The PDK used here is IHP SG13G2 with a modified .lib file: the timing, capacitance and power values were changed, while the .lef, .gds and wire RC files are unchanged. All results below are for the modified .lib, and differ from what the original PDK gives.

**config.mk**
```make
export PLATFORM = ihp-sg13g2
export DESIGN_NAME = joint_rcservo
export DESIGN_NICKNAME = d
export VERILOG_FILES = /design/src/rtl/joint_rcservo.sv
export SDC_FILE = /design/constraint.sdc
export NUM_CORES = 1
export LEC_CHECK = 0
export ABC_CLOCK_PERIOD_IN_PS = 7810
export BUFFER_PORTS_ARGS = -buffer_cell sg13g2_buf_2
export CAP_MARGIN = 5
export CORE_MARGIN = 20
export CORE_UTILIZATION = 40
export CTS_BUF_LIST = sg13g2_buf_4
export DETAILED_ROUTE_END_ITERATION = 8
export LIB_FILES = /design/modified/sg13g2_stdcell_typ_1p20V_25C.lib
export PLACE_DENSITY = 0.68
export SYNTH_ARGS = -nofsm -noshare
export SYNTH_HDL_FRONTEND = slang
export SYNTH_SLANG_ARGS = --single-unit
export TNS_END_PERCENT = 5
```
**constraint.sdc**
```tcl
create_clock -name clk -period 7.81 [get_ports clk]
set_input_delay 1.562 -clock clk [delete_from_list [all_inputs] [get_ports clk]]
set_output_delay 1.562 -clock clk [all_outputs]
set_load 0.005 [all_outputs]
```
**src/rtl/joint_rcservo.sv**
```systemverilog
// RC-servo joint driver: integrates a signed per-frame step into a clamped position and emits a hobby-servo PWM frame.
// Latency: position/feedback update on the frame-end edge; PWM is registered one clock behind the frame counter.
// Backpressure: none; the command is sampled once per frame and all outputs are free-running.
module joint_rcservo #(
  parameter int CLK_FREQ   = 48000000,
  parameter int SERVO_FREQ = 100
) (
  input  logic               clk,
  input  logic               rst_n,
  input  logic signed [31:0] jointFreqCmd,
  output logic signed [31:0] jointFeedback,
  output logic               PWM
);

  // Frame geometry in clocks: 1.5 ms centre, +/-0.5 ms travel.
  localparam int FRAME  = CLK_FREQ / SERVO_FREQ;
  localparam int CENTER = int'(longint'(CLK_FREQ) * 3 / 2000);
  localparam int HALF   = CLK_FREQ / 2000;
  localparam int CW     = $clog2(FRAME);

  localparam logic [CW-1:0]     LAST     = CW'(FRAME - 1);
  localparam logic [31:0]       CENTER_U = 32'(CENTER);
  localparam logic signed [32:0] SUM_MAX = 33'(HALF);
  localparam logic signed [32:0] SUM_MIN = -SUM_MAX;
  localparam logic signed [31:0] POS_MAX = 32'(HALF);
  localparam logic signed [31:0] POS_MIN = -POS_MAX;

  logic [CW-1:0]      cnt_q, cnt_d;
  logic signed [31:0] pos_q, pos_d;
  logic [31:0]        wid_q, wid_d;
  logic               pwm_q, pwm_d;
  logic signed [32:0] sum;

  // Frame counter, position integration with saturation, and pulse comparator.
  always_comb begin
    cnt_d = cnt_q + CW'(1);
    pos_d = pos_q;
    wid_d = wid_q;
    // 33-bit sum so an extreme command cannot wrap before the clamp.
    sum   = {pos_q[31], pos_q} + {jointFreqCmd[31], jointFreqCmd};
    if (cnt_q == LAST) begin
      cnt_d = '0;
      if (sum > SUM_MAX) begin
        pos_d = POS_MAX;
      end else if (sum < SUM_MIN) begin
        pos_d = POS_MIN;
      end else begin
        pos_d = sum[31:0];
      end
      // Width always lands in [CENTER-HALF, CENTER+HALF], so it stays positive.
      wid_d = CENTER_U + $unsigned(pos_d);
    end
    // Pulse is high while the counter is below the width latched for this frame.
    pwm_d = (32'(cnt_q) < wid_q);
  end

  // State registers; reset drops PWM immediately without a clock edge.
  always_ff @(posedge clk or negedge rst_n) begin
    if (!rst_n) begin
      cnt_q <= '0;
      pos_q <= '0;
      wid_q <= CENTER_U;
      pwm_q <= 1'b0;
    end else begin
      cnt_q <= cnt_d;
      pos_q <= pos_d;
      wid_q <= wid_d;
      pwm_q <= pwm_d;
    end
  end

  assign jointFeedback = pos_q;
  assign PWM           = pwm_q;

endmodule

```
**ihp-sg13g2_excerpts/config.mk**
```make
# Excerpt of ihp-sg13g2/config.mk
# A value set with ?= is a default, which the design's own settings replace.
export DONT_USE_CELLS += \
sg13g2_lgcp_1 \
sg13g2_sighold \
sg13g2_slgcp_1 \
sg13g2_dfrbp_2
export CORE_MARGIN ?= 17.5
export PLACE_DENSITY ?= 0.65
export MIN_ROUTING_LAYER    ?= Metal2
export MAX_ROUTING_LAYER    ?= Metal5
```
**ihp-sg13g2_excerpts/tech.lef**
```lef
# Excerpt of ihp-sg13g2/lef/sg13g2_tech.lef
LAYER Metal1
  TYPE ROUTING ;
  DIRECTION HORIZONTAL ;
  PITCH 0.42 ;
  WIDTH 0.16 ;
END Metal1
LAYER Metal2
  TYPE ROUTING ;
  DIRECTION VERTICAL ;
  PITCH 0.48 ;
  WIDTH 0.20 ;
END Metal2
LAYER Metal3
  TYPE ROUTING ;
  DIRECTION HORIZONTAL ;
  PITCH 0.42 ;
  WIDTH 0.20 ;
END Metal3
LAYER Metal4
  TYPE ROUTING ;
  DIRECTION VERTICAL ;
  PITCH 0.48 ;
  WIDTH 0.20 ;
END Metal4
LAYER Metal5
  TYPE ROUTING ;
  DIRECTION HORIZONTAL ;
  PITCH 0.42 ;
  WIDTH 0.20 ;
END Metal5
# Excerpt of ihp-sg13g2/lef/sg13g2_stdcell.lef
SITE CoreSite
  CLASS CORE ;
  SIZE 0.48 BY 3.78 ;
END CoreSite
```
**ihp-sg13g2_excerpts/setRC.tcl**
```tcl
# Excerpt of ihp-sg13g2/setRC.tcl
# kohm/um and pF/um, for estimates until the routed wires are extracted.
set_layer_rc -layer Metal2 -resistance 2.53519E-03 -capacitance 1.69121E-04
set_layer_rc -layer Metal3 -resistance 1.54329E-03 -capacitance 1.82832E-04
set_layer_rc -layer Metal4 -resistance 6.31424E-04 -capacitance 1.66454E-04
set_layer_rc -layer Metal5 -resistance 6.84051E-04 -capacitance 8.57431E-05
set_wire_rc -signal -resistance 2.07259E-03 -capacitance 1.73072E-04
set_wire_rc -clock -resistance 2.48603E-03 -capacitance 1.44812E-04
```
**ihp-sg13g2_excerpts/modified/cells.lib**
```liberty
/* modified .lib (not the original values) */
/* An excerpt, not the whole library; the values are the modified ones that the flow read. It holds,
   for a selection of cell families, the type with the most instances after synthesis. It also
   covers part of the worst setup path after synthesis. Delay tables are given for some arcs of that
   path, cut to the rows and columns near its slews and loads. Where several tables fit an arc's
   edges, the slowest sets its delay; tables that set no delay on this path are left out. Further
   tables are examples, with their first few index points only. Other cells, attributes and tables
   are omitted. */
/* /design/modified/sg13g2_stdcell_typ_1p20V_25C.lib (modified) */
library (sg13g2_stdcell_typ_1p20V_25C) {
  delay_model : table_lookup;
  capacitive_load_unit (1,pf);
  leakage_power_unit : "1pW";
  time_unit : "1ns";
  voltage_unit : "1V";
  nom_voltage : 1.2;
  power_lut_template (POWER_7x7ds1) {
    variable_1 : input_transition_time;
    variable_2 : total_output_net_capacitance;
  }
  lu_table_template (TIMING_DELAY_7x7ds1) {
    variable_1 : input_net_transition;
    variable_2 : total_output_net_capacitance;
  }
  power_lut_template (passive_POWER_7x1ds1) {
    variable_1 : input_transition_time;
  }
  cell (sg13g2_a21oi_1) {
    area : 9.072;
    cell_leakage_power : 89.2921;
    pin (Y) {
      direction : "output";
      function : "!((A1*A2)+B1)";
    }
    pin (A1) {
      direction : "input";
      capacitance : 0.00268239;
    }
    pin (A2) {
      direction : "input";
      capacitance : 0.00271405;
    }
    pin (B1) {
      direction : "input";
      capacitance : 0.00256168;
    }
  }
  cell (sg13g2_a22oi_1) {
    area : 10.8486;
    pin (Y) {
      direction : "output";
      function : "!((A1*A2)+(B1*B2))";
      timing () {
        related_pin : "B2";
        timing_sense : negative_unate;
        timing_type : combinational;
        when : "(A1 * !A2)";
        cell_fall (TIMING_DELAY_7x7ds1) {
          index_1 ("0.0966, 0.174, 0.3294");
          index_2 ("0.001, 0.0234");
          values ( \
            "0.0592518, 0.168715", \
            "0.073437, 0.204462", \
            "0.092646, 0.260422" \
          );
        }
      }
    }
    pin (A1) {
      direction : "input";
      capacitance : 0.00276221;
    }
    pin (A2) {
      direction : "input";
      capacitance : 0.00275516;
    }
    pin (B1) {
      direction : "input";
      capacitance : 0.0027037;
    }
    pin (B2) {
      direction : "input";
      capacitance : 0.0026837;
    }
  }
  cell (sg13g2_and2_1) {
    area : 9.072;
    cell_leakage_power : 114.216;
    pin (X) {
      direction : "output";
      function : "(A*B)";
      timing () {
        related_pin : "A";
        timing_sense : positive_unate;
        timing_type : combinational;
        cell_rise (TIMING_DELAY_7x7ds1) {
          index_1 ("0.0186, 0.0966, 0.174");
          index_2 ("0.001, 0.0234, 0.039");
          values ( \
            "0.0510491, 0.104013, 0.137664", \
            "0.0758351, 0.129549, 0.163141", \
            "0.0921005, 0.14645, 0.180217" \
          );
        }
      }
    }
    pin (A) {
      direction : "input";
      capacitance : 0.00183064;
    }
    pin (B) {
      direction : "input";
      capacitance : 0.00182601;
    }
  }
  cell (sg13g2_buf_1) {
    area : 7.2576;
    cell_leakage_power : 91.5631;
    pin (X) {
      direction : "output";
      function : "A";
      internal_power () {
        related_pin : "A";
        rise_power (POWER_7x7ds1) {
          index_1 ("0.0186, 0.0966, 0.174");
          index_2 ("0.001, 0.0234, 0.039");
          values ( \
            "0.00428582, 0.00459332, 0.00458542", \
            "0.00408229, 0.00433433, 0.00439193", \
            "0.00411078, 0.00429568, 0.00430214" \
          );
        }
      }
    }
    pin (A) {
      direction : "input";
      capacitance : 0.00226339;
    }
  }
  cell (sg13g2_buf_2) {
    area : 9.072;
    pin (X) {
      direction : "output";
      function : "A";
      timing () {
        related_pin : "A";
        timing_sense : positive_unate;
        timing_type : combinational;
        cell_fall (TIMING_DELAY_7x7ds1) {
          index_1 ("0.0186, 0.0966");
          index_2 ("0.001, 0.0468");
          values ( \
            "0.0592163, 0.118891", \
            "0.0944088, 0.155345" \
          );
        }
      }
    }
    pin (A) {
      direction : "input";
      capacitance : 0.00261926;
    }
  }
  cell (sg13g2_dfrbpq_1) {
    area : 48.9888;
    cell_leakage_power : 306.31;
    pin (Q) {
      direction : "output";
      function : "IQ";
      timing () {
        related_pin : "CLK";
        timing_sense : non_unate;
        timing_type : rising_edge;
        cell_rise (TIMING_DELAY_7x7ds1) {
          index_1 ("0.0186, 0.0966, 0.174");
          index_2 ("0.001, 0.0234, 0.039");
          values ( \
            "0.175069, 0.248143, 0.296657", \
            "0.217149, 0.290866, 0.33951", \
            "0.245898, 0.31948, 0.368112" \
          );
        }
      }
    }
    pin (CLK) {
      direction : "input";
      capacitance : 0.00290816;
      internal_power () {
        rise_power (passive_POWER_7x1ds1) {
          index_1 ("0.0186, 0.0966");
          values ( \
            "0.0102735, 0.00991427" \
          );
        }
      }
    }
    pin (D) {
      direction : "input";
      capacitance : 0.0014906;
    }
    pin (RESET_B) {
      direction : "input";
      capacitance : 0.00534099;
    }
    ff (IQ,IQN) {
      clear : "RESET_B'";
      clocked_on : "CLK";
      next_state : "D";
    }
  }
  cell (sg13g2_inv_1) {
    area : 5.4432;
    cell_leakage_power : 39.692;
    pin (Y) {
      direction : "output";
      function : "!(A)";
      timing () {
        related_pin : "A";
        timing_sense : negative_unate;
        timing_type : combinational;
        cell_rise (TIMING_DELAY_7x7ds1) {
          index_1 ("0.0186, 0.0966, 0.174");
          index_2 ("0.001, 0.0234, 0.039");
          values ( \
            "0.0213873, 0.0882928, 0.133262", \
            "0.0414267, 0.132474, 0.179236", \
            "0.0514377, 0.167471, 0.219686" \
          );
        }
      }
    }
    pin (A) {
      direction : "input";
      capacitance : 0.00295347;
    }
  }
  cell (sg13g2_mux2_1) {
    area : 18.144;
    cell_leakage_power : 174.901;
    pin (X) {
      direction : "output";
      function : "(!S*A0)+(S*A1)";
      timing () {
        related_pin : "A0";
        timing_sense : positive_unate;
        timing_type : combinational;
        cell_rise (TIMING_DELAY_7x7ds1) {
          index_1 ("0.0186, 0.0966");
          index_2 ("0.001, 0.0234, 0.039");
          values ( \
            "0.068431, 0.1296, 0.168049", \
            "0.0991918, 0.160649, 0.199182" \
          );
        }
      }
    }
    pin (A0) {
      direction : "input";
      capacitance : 0.00294738;
    }
    pin (A1) {
      direction : "input";
      capacitance : 0.00305769;
    }
    pin (S) {
      direction : "input";
      capacitance : 0.00535333;
    }
  }
  cell (sg13g2_nand2_1) {
    area : 7.2576;
    cell_leakage_power : 47.1224;
    pin (Y) {
      direction : "output";
      function : "!(A*B)";
    }
    pin (A) {
      direction : "input";
      capacitance : 0.00259734;
    }
    pin (B) {
      direction : "input";
      capacitance : 0.00268031;
    }
  }
  cell (sg13g2_nand4_1) {
    area : 10.8864;
    pin (Y) {
      direction : "output";
      function : "!(A*B*C*D)";
      timing () {
        related_pin : "A";
        timing_sense : negative_unate;
        timing_type : combinational;
        cell_fall (TIMING_DELAY_7x7ds1) {
          index_1 ("0.0966, 0.174");
          index_2 ("0.001, 0.0234, 0.039");
          values ( \
            "0.100773, 0.326096, 0.474883", \
            "0.123061, 0.366321, 0.516044" \
          );
        }
      }
    }
    pin (A) {
      direction : "input";
      capacitance : 0.00258393;
    }
    pin (B) {
      direction : "input";
      capacitance : 0.00270931;
    }
    pin (C) {
      direction : "input";
      capacitance : 0.00272616;
    }
    pin (D) {
      direction : "input";
      capacitance : 0.00269941;
    }
  }
  cell (sg13g2_nor2_1) {
    area : 7.2576;
    cell_leakage_power : 66.3388;
    pin (Y) {
      direction : "output";
      function : "!(A+B)";
    }
    pin (A) {
      direction : "input";
      capacitance : 0.00297987;
    }
    pin (B) {
      direction : "input";
      capacitance : 0.00286068;
    }
  }
  cell (sg13g2_nor4_2) {
    area : 21.7728;
    pin (Y) {
      direction : "output";
      function : "!(A+B+C+D)";
      timing () {
        related_pin : "D";
        timing_sense : negative_unate;
        timing_type : combinational;
        cell_rise (TIMING_DELAY_7x7ds1) {
          index_1 ("0.0966, 0.174");
          index_2 ("0.001, 0.0468, 0.078");
          values ( \
            "0.113364, 0.478846, 0.721752", \
            "0.136777, 0.514615, 0.757286" \
          );
        }
      }
    }
    pin (A) {
      direction : "input";
      capacitance : 0.0056437;
    }
    pin (B) {
      direction : "input";
      capacitance : 0.00560282;
    }
    pin (C) {
      direction : "input";
      capacitance : 0.00555862;
    }
    pin (D) {
      direction : "input";
      capacitance : 0.00542329;
    }
  }
  cell (sg13g2_o21ai_1) {
    area : 9.072;
    cell_leakage_power : 83.5824;
    pin (Y) {
      direction : "output";
      function : "!((A1+A2)*B1)";
      timing () {
        related_pin : "B1";
        timing_sense : negative_unate;
        timing_type : combinational;
        when : "(!A1 * A2)";
        cell_rise (TIMING_DELAY_7x7ds1) {
          index_1 ("0.0186, 0.0966, 0.174");
          index_2 ("0.001, 0.0234");
          values ( \
            "0.0222796, 0.0882835", \
            "0.0424932, 0.125168", \
            "0.0531355, 0.155933" \
          );
        }
      }
      internal_power () {
        related_pin : "B1";
        rise_power (POWER_7x7ds1) {
          index_1 ("0.0186, 0.0966");
          index_2 ("0.001, 0.0234");
          values ( \
            "0.00229577, 0.00299195", \
            "0.00208786, 0.002672" \
          );
        }
      }
    }
    pin (A1) {
      direction : "input";
      capacitance : 0.00310183;
    }
    pin (A2) {
      direction : "input";
      capacitance : 0.00307335;
    }
    pin (B1) {
      direction : "input";
      capacitance : 0.00295286;
    }
  }
  cell (sg13g2_or2_1) {
    area : 9.072;
    cell_leakage_power : 70.0859;
    pin (X) {
      direction : "output";
      function : "(A+B)";
      timing () {
        related_pin : "A";
        timing_sense : positive_unate;
        timing_type : combinational;
        cell_rise (TIMING_DELAY_7x7ds1) {
          index_1 ("0.0966, 0.174, 0.3294");
          index_2 ("0.001, 0.0234");
          values ( \
            "0.0851127, 0.145625", \
            "0.106922, 0.168226", \
            "0.138491, 0.20152" \
          );
        }
      }
    }
    pin (A) {
      direction : "input";
      capacitance : 0.00190094;
    }
    pin (B) {
      direction : "input";
      capacitance : 0.00176878;
    }
  }
  cell (sg13g2_xnor2_1) {
    area : 14.5152;
    cell_leakage_power : 132.442;
    pin (Y) {
      direction : "output";
      function : "!(A^B)";
      timing () {
        related_pin : "A";
        timing_sense : positive_unate;
        timing_type : combinational;
        when : "B";
        cell_fall (TIMING_DELAY_7x7ds1) {
          index_1 ("0.0186, 0.0966");
          index_2 ("0.001, 0.0234");
          values ( \
            "0.0733288, 0.172988", \
            "0.109936, 0.209805" \
          );
        }
      }
    }
    pin (A) {
      direction : "input";
      capacitance : 0.00483474;
    }
    pin (B) {
      direction : "input";
      capacitance : 0.00437595;
    }
  }
}
```
Results with the modified .lib:
# Yosys cells after proc, flatten, opt, wreduce, memory -nomap -nowiden
# Cells that the tools add are included.
dict set report word_totals {
  ff_bits 84
  inputBits 34
  out_inout_bits 33
  elab_cells 15
}
dict set report op_classes {
  addsub 3
  n_lt_le_gt_ge 3
  eq_ne 1
  muxes 4
}
# op n
set ops {}
lappend ops {{$mux 32} 3}
lappend ops {{$add 32x32->33} 1}
lappend ops {{$gt 33x16->1 const B} 1}
lappend ops {{$lt 33x16->1 const B} 1}
lappend ops {{$add 17x32->32 const A} 1}
lappend ops {{$lt 19x32->1} 1}
lappend ops {{$add 19x1->19 const B} 1}
lappend ops {{$eq 19x19->1 const B} 1}
lappend ops {{$mux 19} 1}

# Longest topological paths before layout
dict set report logic_depth {
  word_depth 6
  ltp_mapped 20
}

# Worst setup path before layout
# Ideal clock, no wire load.
dict set report synth_path {
  path_type {input to register}
  startpoint {input jointFreqCmd[8]}
  endpoint {register pos_q[2], in the netlist jointFeedback[2]}
  setup_ns 0.140
  arrival_ns 3.774
  required_ns 7.670
  setup_slack_ns 3.896
  path_stages 18
  cell_sequence {buf_2 xnor2_1 buf_2 nor3_2 nand4_1 nor4_2 or2_1 buf_8 a221oi_1 xor2_1 or4_1 nor4_2 a22oi_1 buf_4 or2_1 buf_8 or4_1 o21ai_1}
}
dict set report synth_between {
  elab_chain_cells 5
  word_cells_on_any_way 6
  cone_classes {1 x add/sub; 2 x order compare; 3 x mux}
}
# item line_no
set synth_lines {}
lappend synth_lines {{start, declared} 10} ;# input logic signed [31:0] jointFreqCmd,
lappend synth_lines {{$add 32x32->33 (*)} 40} ;# sum = {pos_q[31], pos_q} + {jointFreqCmd[31], jointFreqCmd};
lappend synth_lines {{$lt 33x16->1} 45} ;# end else if (sum < SUM_MIN) begin
lappend synth_lines {{$mux 32} 45}
lappend synth_lines {{$mux 32 (*)} 43} ;# if (sum > SUM_MAX) begin
lappend synth_lines {{$mux 32 (*)} 41} ;# if (cnt_q == LAST) begin
lappend synth_lines {{end signal, assigned} 66} ;# pos_q <= pos_d;
lappend synth_lines {{end, declared} 29} ;# logic signed [31:0] pos_q, pos_d;
# Mark *: on every way between the ends. The rest lies on a longest branch, timed or not. The select of a mux whose other input is x is not followed.
# A chain may end at the register's enable or synchronous reset.

# Worst setup path after layout
dict set report layout_path {
  startpoint {input jointFreqCmd[8]}
  endpoint {register wid_q[8]}
}
dict set report layout_between {
  elab_chain_cells 6
  word_cells_on_any_way 7
  cone_classes {2 x add/sub; 2 x order compare; 3 x mux}
}
# item line_no
set layout_lines {}
lappend layout_lines {{$add 32x32->33 (*)} 40}
lappend layout_lines {{$lt 33x16->1} 45}
lappend layout_lines {{$mux 32} 45}
lappend layout_lines {{$mux 32 (*)} 43}
lappend layout_lines {{$mux 32 (*)} 41}
lappend layout_lines {{$add 17x32->32 (*)} 51} ;# wid_d = CENTER_U + $unsigned(pos_d);
lappend layout_lines {{end signal, assigned} 67} ;# wid_q <= wid_d;
lappend layout_lines {{end, declared} 30} ;# logic [31:0] wid_q, wid_d;
# Marked as above.

# Use of the excerpt's cells after synthesis
# cell_type n area_um2
set synth_cell_usage {}
lappend synth_cell_usage {buf_1 91 660.4}
lappend synth_cell_usage {o21ai_1 78 707.6}
lappend synth_cell_usage {nand2_1 75 544.3}
lappend synth_cell_usage {nor2_1 67 486.3}
lappend synth_cell_usage {a21oi_1 51 462.7}
lappend synth_cell_usage {dfrbpq_1 47 2302.5}
lappend synth_cell_usage {inv_1 41 223.2}
lappend synth_cell_usage {xnor2_1 35 508.0}
lappend synth_cell_usage {a22oi_1 27 292.9}
lappend synth_cell_usage {and2_1 24 217.7}
lappend synth_cell_usage {or2_1 24 217.7}
lappend synth_cell_usage {nand4_1 23 250.4}
lappend synth_cell_usage {mux2_1 14 254.0}
lappend synth_cell_usage {buf_2 13 117.9}
lappend synth_cell_usage {nor4_2 5 108.9}
lappend synth_cell_usage {{other types (19)} 233 2743.4}
lappend synth_cell_usage {total 848 10097.9}

# Cell delays on the worst setup path before layout
# Ideal clock, no wire load.
dict set report synth_path_start {
  path_type {input to register}
  input_arrival_ns 1.5620
}
# cell_type arc edge_in_out input_slew_ns fanout load_pF arc_delay_ns
set synth_arcs {}
lappend synth_arcs {buf_2 {A to X} {fall to fall} 0.0000 6 0.0176 0.0724}
lappend synth_arcs {xnor2_1 {A to Y} {fall to fall} 0.0382 1 0.0026 0.0895}
lappend synth_arcs {buf_2 {A to X} {fall to fall} 0.0398 8 0.0267 0.1025}
lappend synth_arcs {nor3_2 {B to Y} {fall to rise} 0.0518 3 0.0084 0.1422}
lappend synth_arcs {nand4_1 {A to Y} {rise to fall} 0.1376 2 0.0080 0.1860}
lappend synth_arcs {nor4_2 {D to Y} {fall to rise} 0.1674 7 0.0208 0.2974}
lappend synth_arcs {or2_1 {A to X} {rise to rise} 0.3193 1 0.0087 0.1581}
lappend synth_arcs {buf_8 {A to X} {rise to rise} 0.0490 6 0.0190 0.0754}
lappend synth_arcs {a221oi_1 {A1 to Y} {rise to fall} 0.0237 1 0.0044 0.0680}
lappend synth_arcs {xor2_1 {B to X} {fall to fall} 0.0722 2 0.0044 0.1153}
lappend synth_arcs {or4_1 {C to X} {fall to fall} 0.0669 2 0.0086 0.1926}
lappend synth_arcs {nor4_2 {B to Y} {fall to rise} 0.0545 1 0.0027 0.1684}
lappend synth_arcs {a22oi_1 {B2 to Y} {rise to fall} 0.1268 1 0.0036 0.0782}
lappend synth_arcs {buf_4 {A to X} {fall to fall} 0.0673 6 0.0156 0.0932}
lappend synth_arcs {or2_1 {B to X} {fall to fall} 0.0278 1 0.0084 0.1013}
lappend synth_arcs {buf_8 {A to X} {fall to fall} 0.0400 10 0.0325 0.0819}
lappend synth_arcs {or4_1 {C to X} {fall to fall} 0.0275 1 0.0029 0.1605}
lappend synth_arcs {o21ai_1 {B1 to Y} {fall to rise} 0.0380 1 0.0015 0.0288}
dict set report synth_path_end {
  arrival_ns 3.7736
  required_ns 7.6698
  setup_slack_ns 3.8962
}

Results with the modified .lib:
==> impl_metrics.py <==
metrics = {
    "floorplanning": {
        "io_pins": 67,
        "core_sq_um": 24550,
        "rows": 41,
        "start_util_pct": 41.14,
        "die_width_microns": 198.9,
        "die_y_microns": 198.9,
        "die_area_sq_um": 39560,
        "nWellTaps": 0,
    },
    "global_route": {
        "antenna_found_initial": 0,
        "grt_pass1_wl_microns": 34360,
        "grtUsagemetal4_pct": 0,
        "grt_busiest_layer": "Metal2",
        "overflow": 0,
        "metal3_usage_pct": 12.37,
        "grt_max_degree": 9,
        "grt_pass1_vias": 5642,
        "metal2_usage_pct": 17.29,
        "grtUsageTotal_pct": 7.283,
    },
    "setup_path": {
        "critPathKind": "in -> reg",
        "start_kind": "input port",
        "required_ps": 7900,
        "path_max_fanout": 8,
        "cp-end-kind": "flop",
        "crit_arrival_ps": 4560,
    },
    "pwr": {
        "power_leakage_uw": 0.5178,
        "finalPower_uw": 483.0,
        "ir_drop_mv": 0.7581,
        "powerDensity_nw_per_um2": 47.30,
    },
    "drt": {
        "wl_metal3_microns": 10340,
        "vias_per_cell": 6.703,
        "drc": 0,
        "wire_per_inst_microns": 25.71,
        "vias": 5711,
        "metal2_length_microns": 10830,
        "ant_nets": 0,
        "drtIter0Drc": 350,
        "wirelength_microns": 21900,
        "dr_wl_metal4_microns": 718,
        "drtPass1Iterations": 4,
    },
    "cts": {
        "cts.sinks": 47,
        "cts_tree": "done",
        "clk_path_buf_depth": 2,
        "htree_num_levels": 3,
        "cts-root-buf": "buf_4",
        "postCtsHoldBufs": 0,
        "cts.clk_slew.worst_paths_ps": 40,
        "numCtsBuffers": 9,
        "cts_setup_buffers": 0,
        "cts_resized": 0,
        "clock_latency_ps": 220,
    },
    "logic_synthesis": {
        "synthTopCellsByCount": "buf_1, o21ai_1, nand2_1",
        "synth_warnings": 1,
        "synth_top_area_share_pct": 22.80,
        "syn_avg_cell_area_sq_um": 11.91,
        "synth_top_flop_cell": "dfrbpq_1",
        "seq_area_frac_synth_pct": 22.80,
        "syn_inst": 848,
        "synth_seq_cells": 47,
        "synth_top_area_cell": "dfrbpq_1",
        "synth_cell_type_count": 34,
        "synthTopCellsByArea": "dfrbpq_1, o21ai_1, buf_1",
        "synth_most_common_cell": "buf_1",
        "syn_nets": 882,
        "syn-cell-area_sq_um": 10100,
    },
    "cells_and_area": {
        "layout.nets": 887,
        "final_core_util_pct": 41.59,
        "diodes": 0,
        "fill_cells": 1623,
        "area_growth_syn_to_layout_pct": 1.096,
        "drive_gt1_share_pct": 10.92,
        "stdcell_area_sq_um": 10210,
    },
    "sta": {
        "finalSetupViolations": 0,
        "setup_slack_ps": 3336,
        "worst_slew_margin_rel_pct": 76.53,
        "finalHoldViolations": 0,
        "setup_tns_ps": 0,
        "tightest_slew_ps": 588.5,
        "clock_skew_ps": 5.128,
        "rsz0062_at_grt": "false",
        "fin_crit_ps": 4474,
        "fmax_mhz": 223.5,
        "drv_fanout": 0,
        "fin_crit_sh_pct": 57.29,
        "drv_slew": 0,
    },
    "place": {
        "dpl_cell_area_sq_um": 10070,
        "port_buffers": 66,
        "post-place-ws_ps": 3135,
        "hpwl_microns": 18400,
        "place.gp.congestion": 0.5189,
    },
    "job": {
        "drv_cap": 0,
    },
    "run_status": {
        "outcome": "finished clean",
    },
    "hold_path": {
        "hp-class": "reg -> reg",
    },
}
[state kept, by name, indices dropped and copies added, names as in the netlist]
signal,flops
jointFeedback,16
cnt_q,19
PWM,1
wid_q,11
[power by group]
part	total (uW)	internal (uW)	switching, uW
Clock	80.7	32.1	48.2
Sequential	295	293	2.08
Combinational	107	39.6	67.4
[logic make-up (layout without fill, tap and decap cells)]
| family | after synthesis | count (layout) | share of synthesized area [%] |
|---|---|---|---|
| AOI/OAI and AO/OA | 198 | 198 | 20.19 |
| muxes | 14 | 14 | 2.516 |
| DFF | 47 | 47 | 22.80 |
| buffers and inverters | 152 | 156 | 11.19 |
| and+or+nand+nor | 376 | 376 | 34.53 |
| xor gates and xnor gates | 61 | 61 | 8.768 |
[layout by cell type, fill, tap and decap left out]
master	n
o21ai_1	78
and2_1	24
a21oi_1	51
and4_1	4
nand3_1	36
a22oi_1	27
nor2b_1	15
a21o_1	19
nand2_2	3
xor2_1	26
a221oi_1	20
nor3_2	3
nor4_2	5
or3_1	6
inv_1	42
or2_1	24
a21oi_2	3
nand2_1	75
mux2_1	14
dfrbpq_1	47
and3_1	13
nor4_1	19
or4_1	10
xnor2_1	35
nand4_1	23
nand3b_1	4
nor2_1	67
buf_2	66
nand2b_1	14
buf_4	9
buf_1	39
nor2_2	4
nor3_1	27
[layer usage]
| metal | vias to the layer above | part of all wire, % |
|---|---|---|
| Metal5 | - | 0.055 |
| Metal2 | 2614 | 49 |
| Metal4 | 2 | 3.3 |
| Metal1 | 2951 | - |
| Metal3 | 144 | 47 |
[per-stage QoR]
stage | hold WS, ps | std cells
finish | 314.1 | 852
global route | 341.4 | 852
CTS | 318.4 | 852
detailed placement | 305.2 | 842
global placement | 302.2 | 842
floorplan | 287.6 | 848
[worst max-delay path, stage by stage]
cell,delay (ps)
buf_2,80
xnor2_1,250
nor3_2,230
nand4_1,220
nor4_2,410
o21ai_1,250
a21o_1,170
and3_1,70
or4_1,200
nor4_2,180
a22oi_1,210
buf_1,170
or2_1,140
buf_1,140
nor2_2,150
a21o_1,130
[final timing paths]
path	startpoint	slack, ps	end	cells after the start
max	jointFreqCmd[8]	3340	wid_q[8]$_DFFE_PN1P_	16
min	wid_q[7]$_DFFE_PN0P_	310	wid_q[7]$_DFFE_PN0P_	2
max reg2reg	jointFeedback[8]$_DFFE_PN0P_	4390	wid_q[8]$_DFFE_PN1P_	15
min reg2reg	wid_q[7]$_DFFE_PN0P_	310	wid_q[7]$_DFFE_PN0P_	2
max in group asynchronous	rst_n	5480	cnt_q[14]$_DFF_PN0_	4
min in group asynchronous	rst_n	1580	cnt_q[0]$_DFF_PN0_	1
[cell type report]
class                      count  area [sq um]  area share, %
multi-input combinational    649          6666          65.29
sequential                    47          2302          22.55
timing repair buffer         105         881.8          8.637
inverter                      41         223.2          2.186
clock buffer                   9         130.6          1.280
clock inverter                 1         5.443        0.05331
Note: power is estimated with default switching activity, not from simulation.
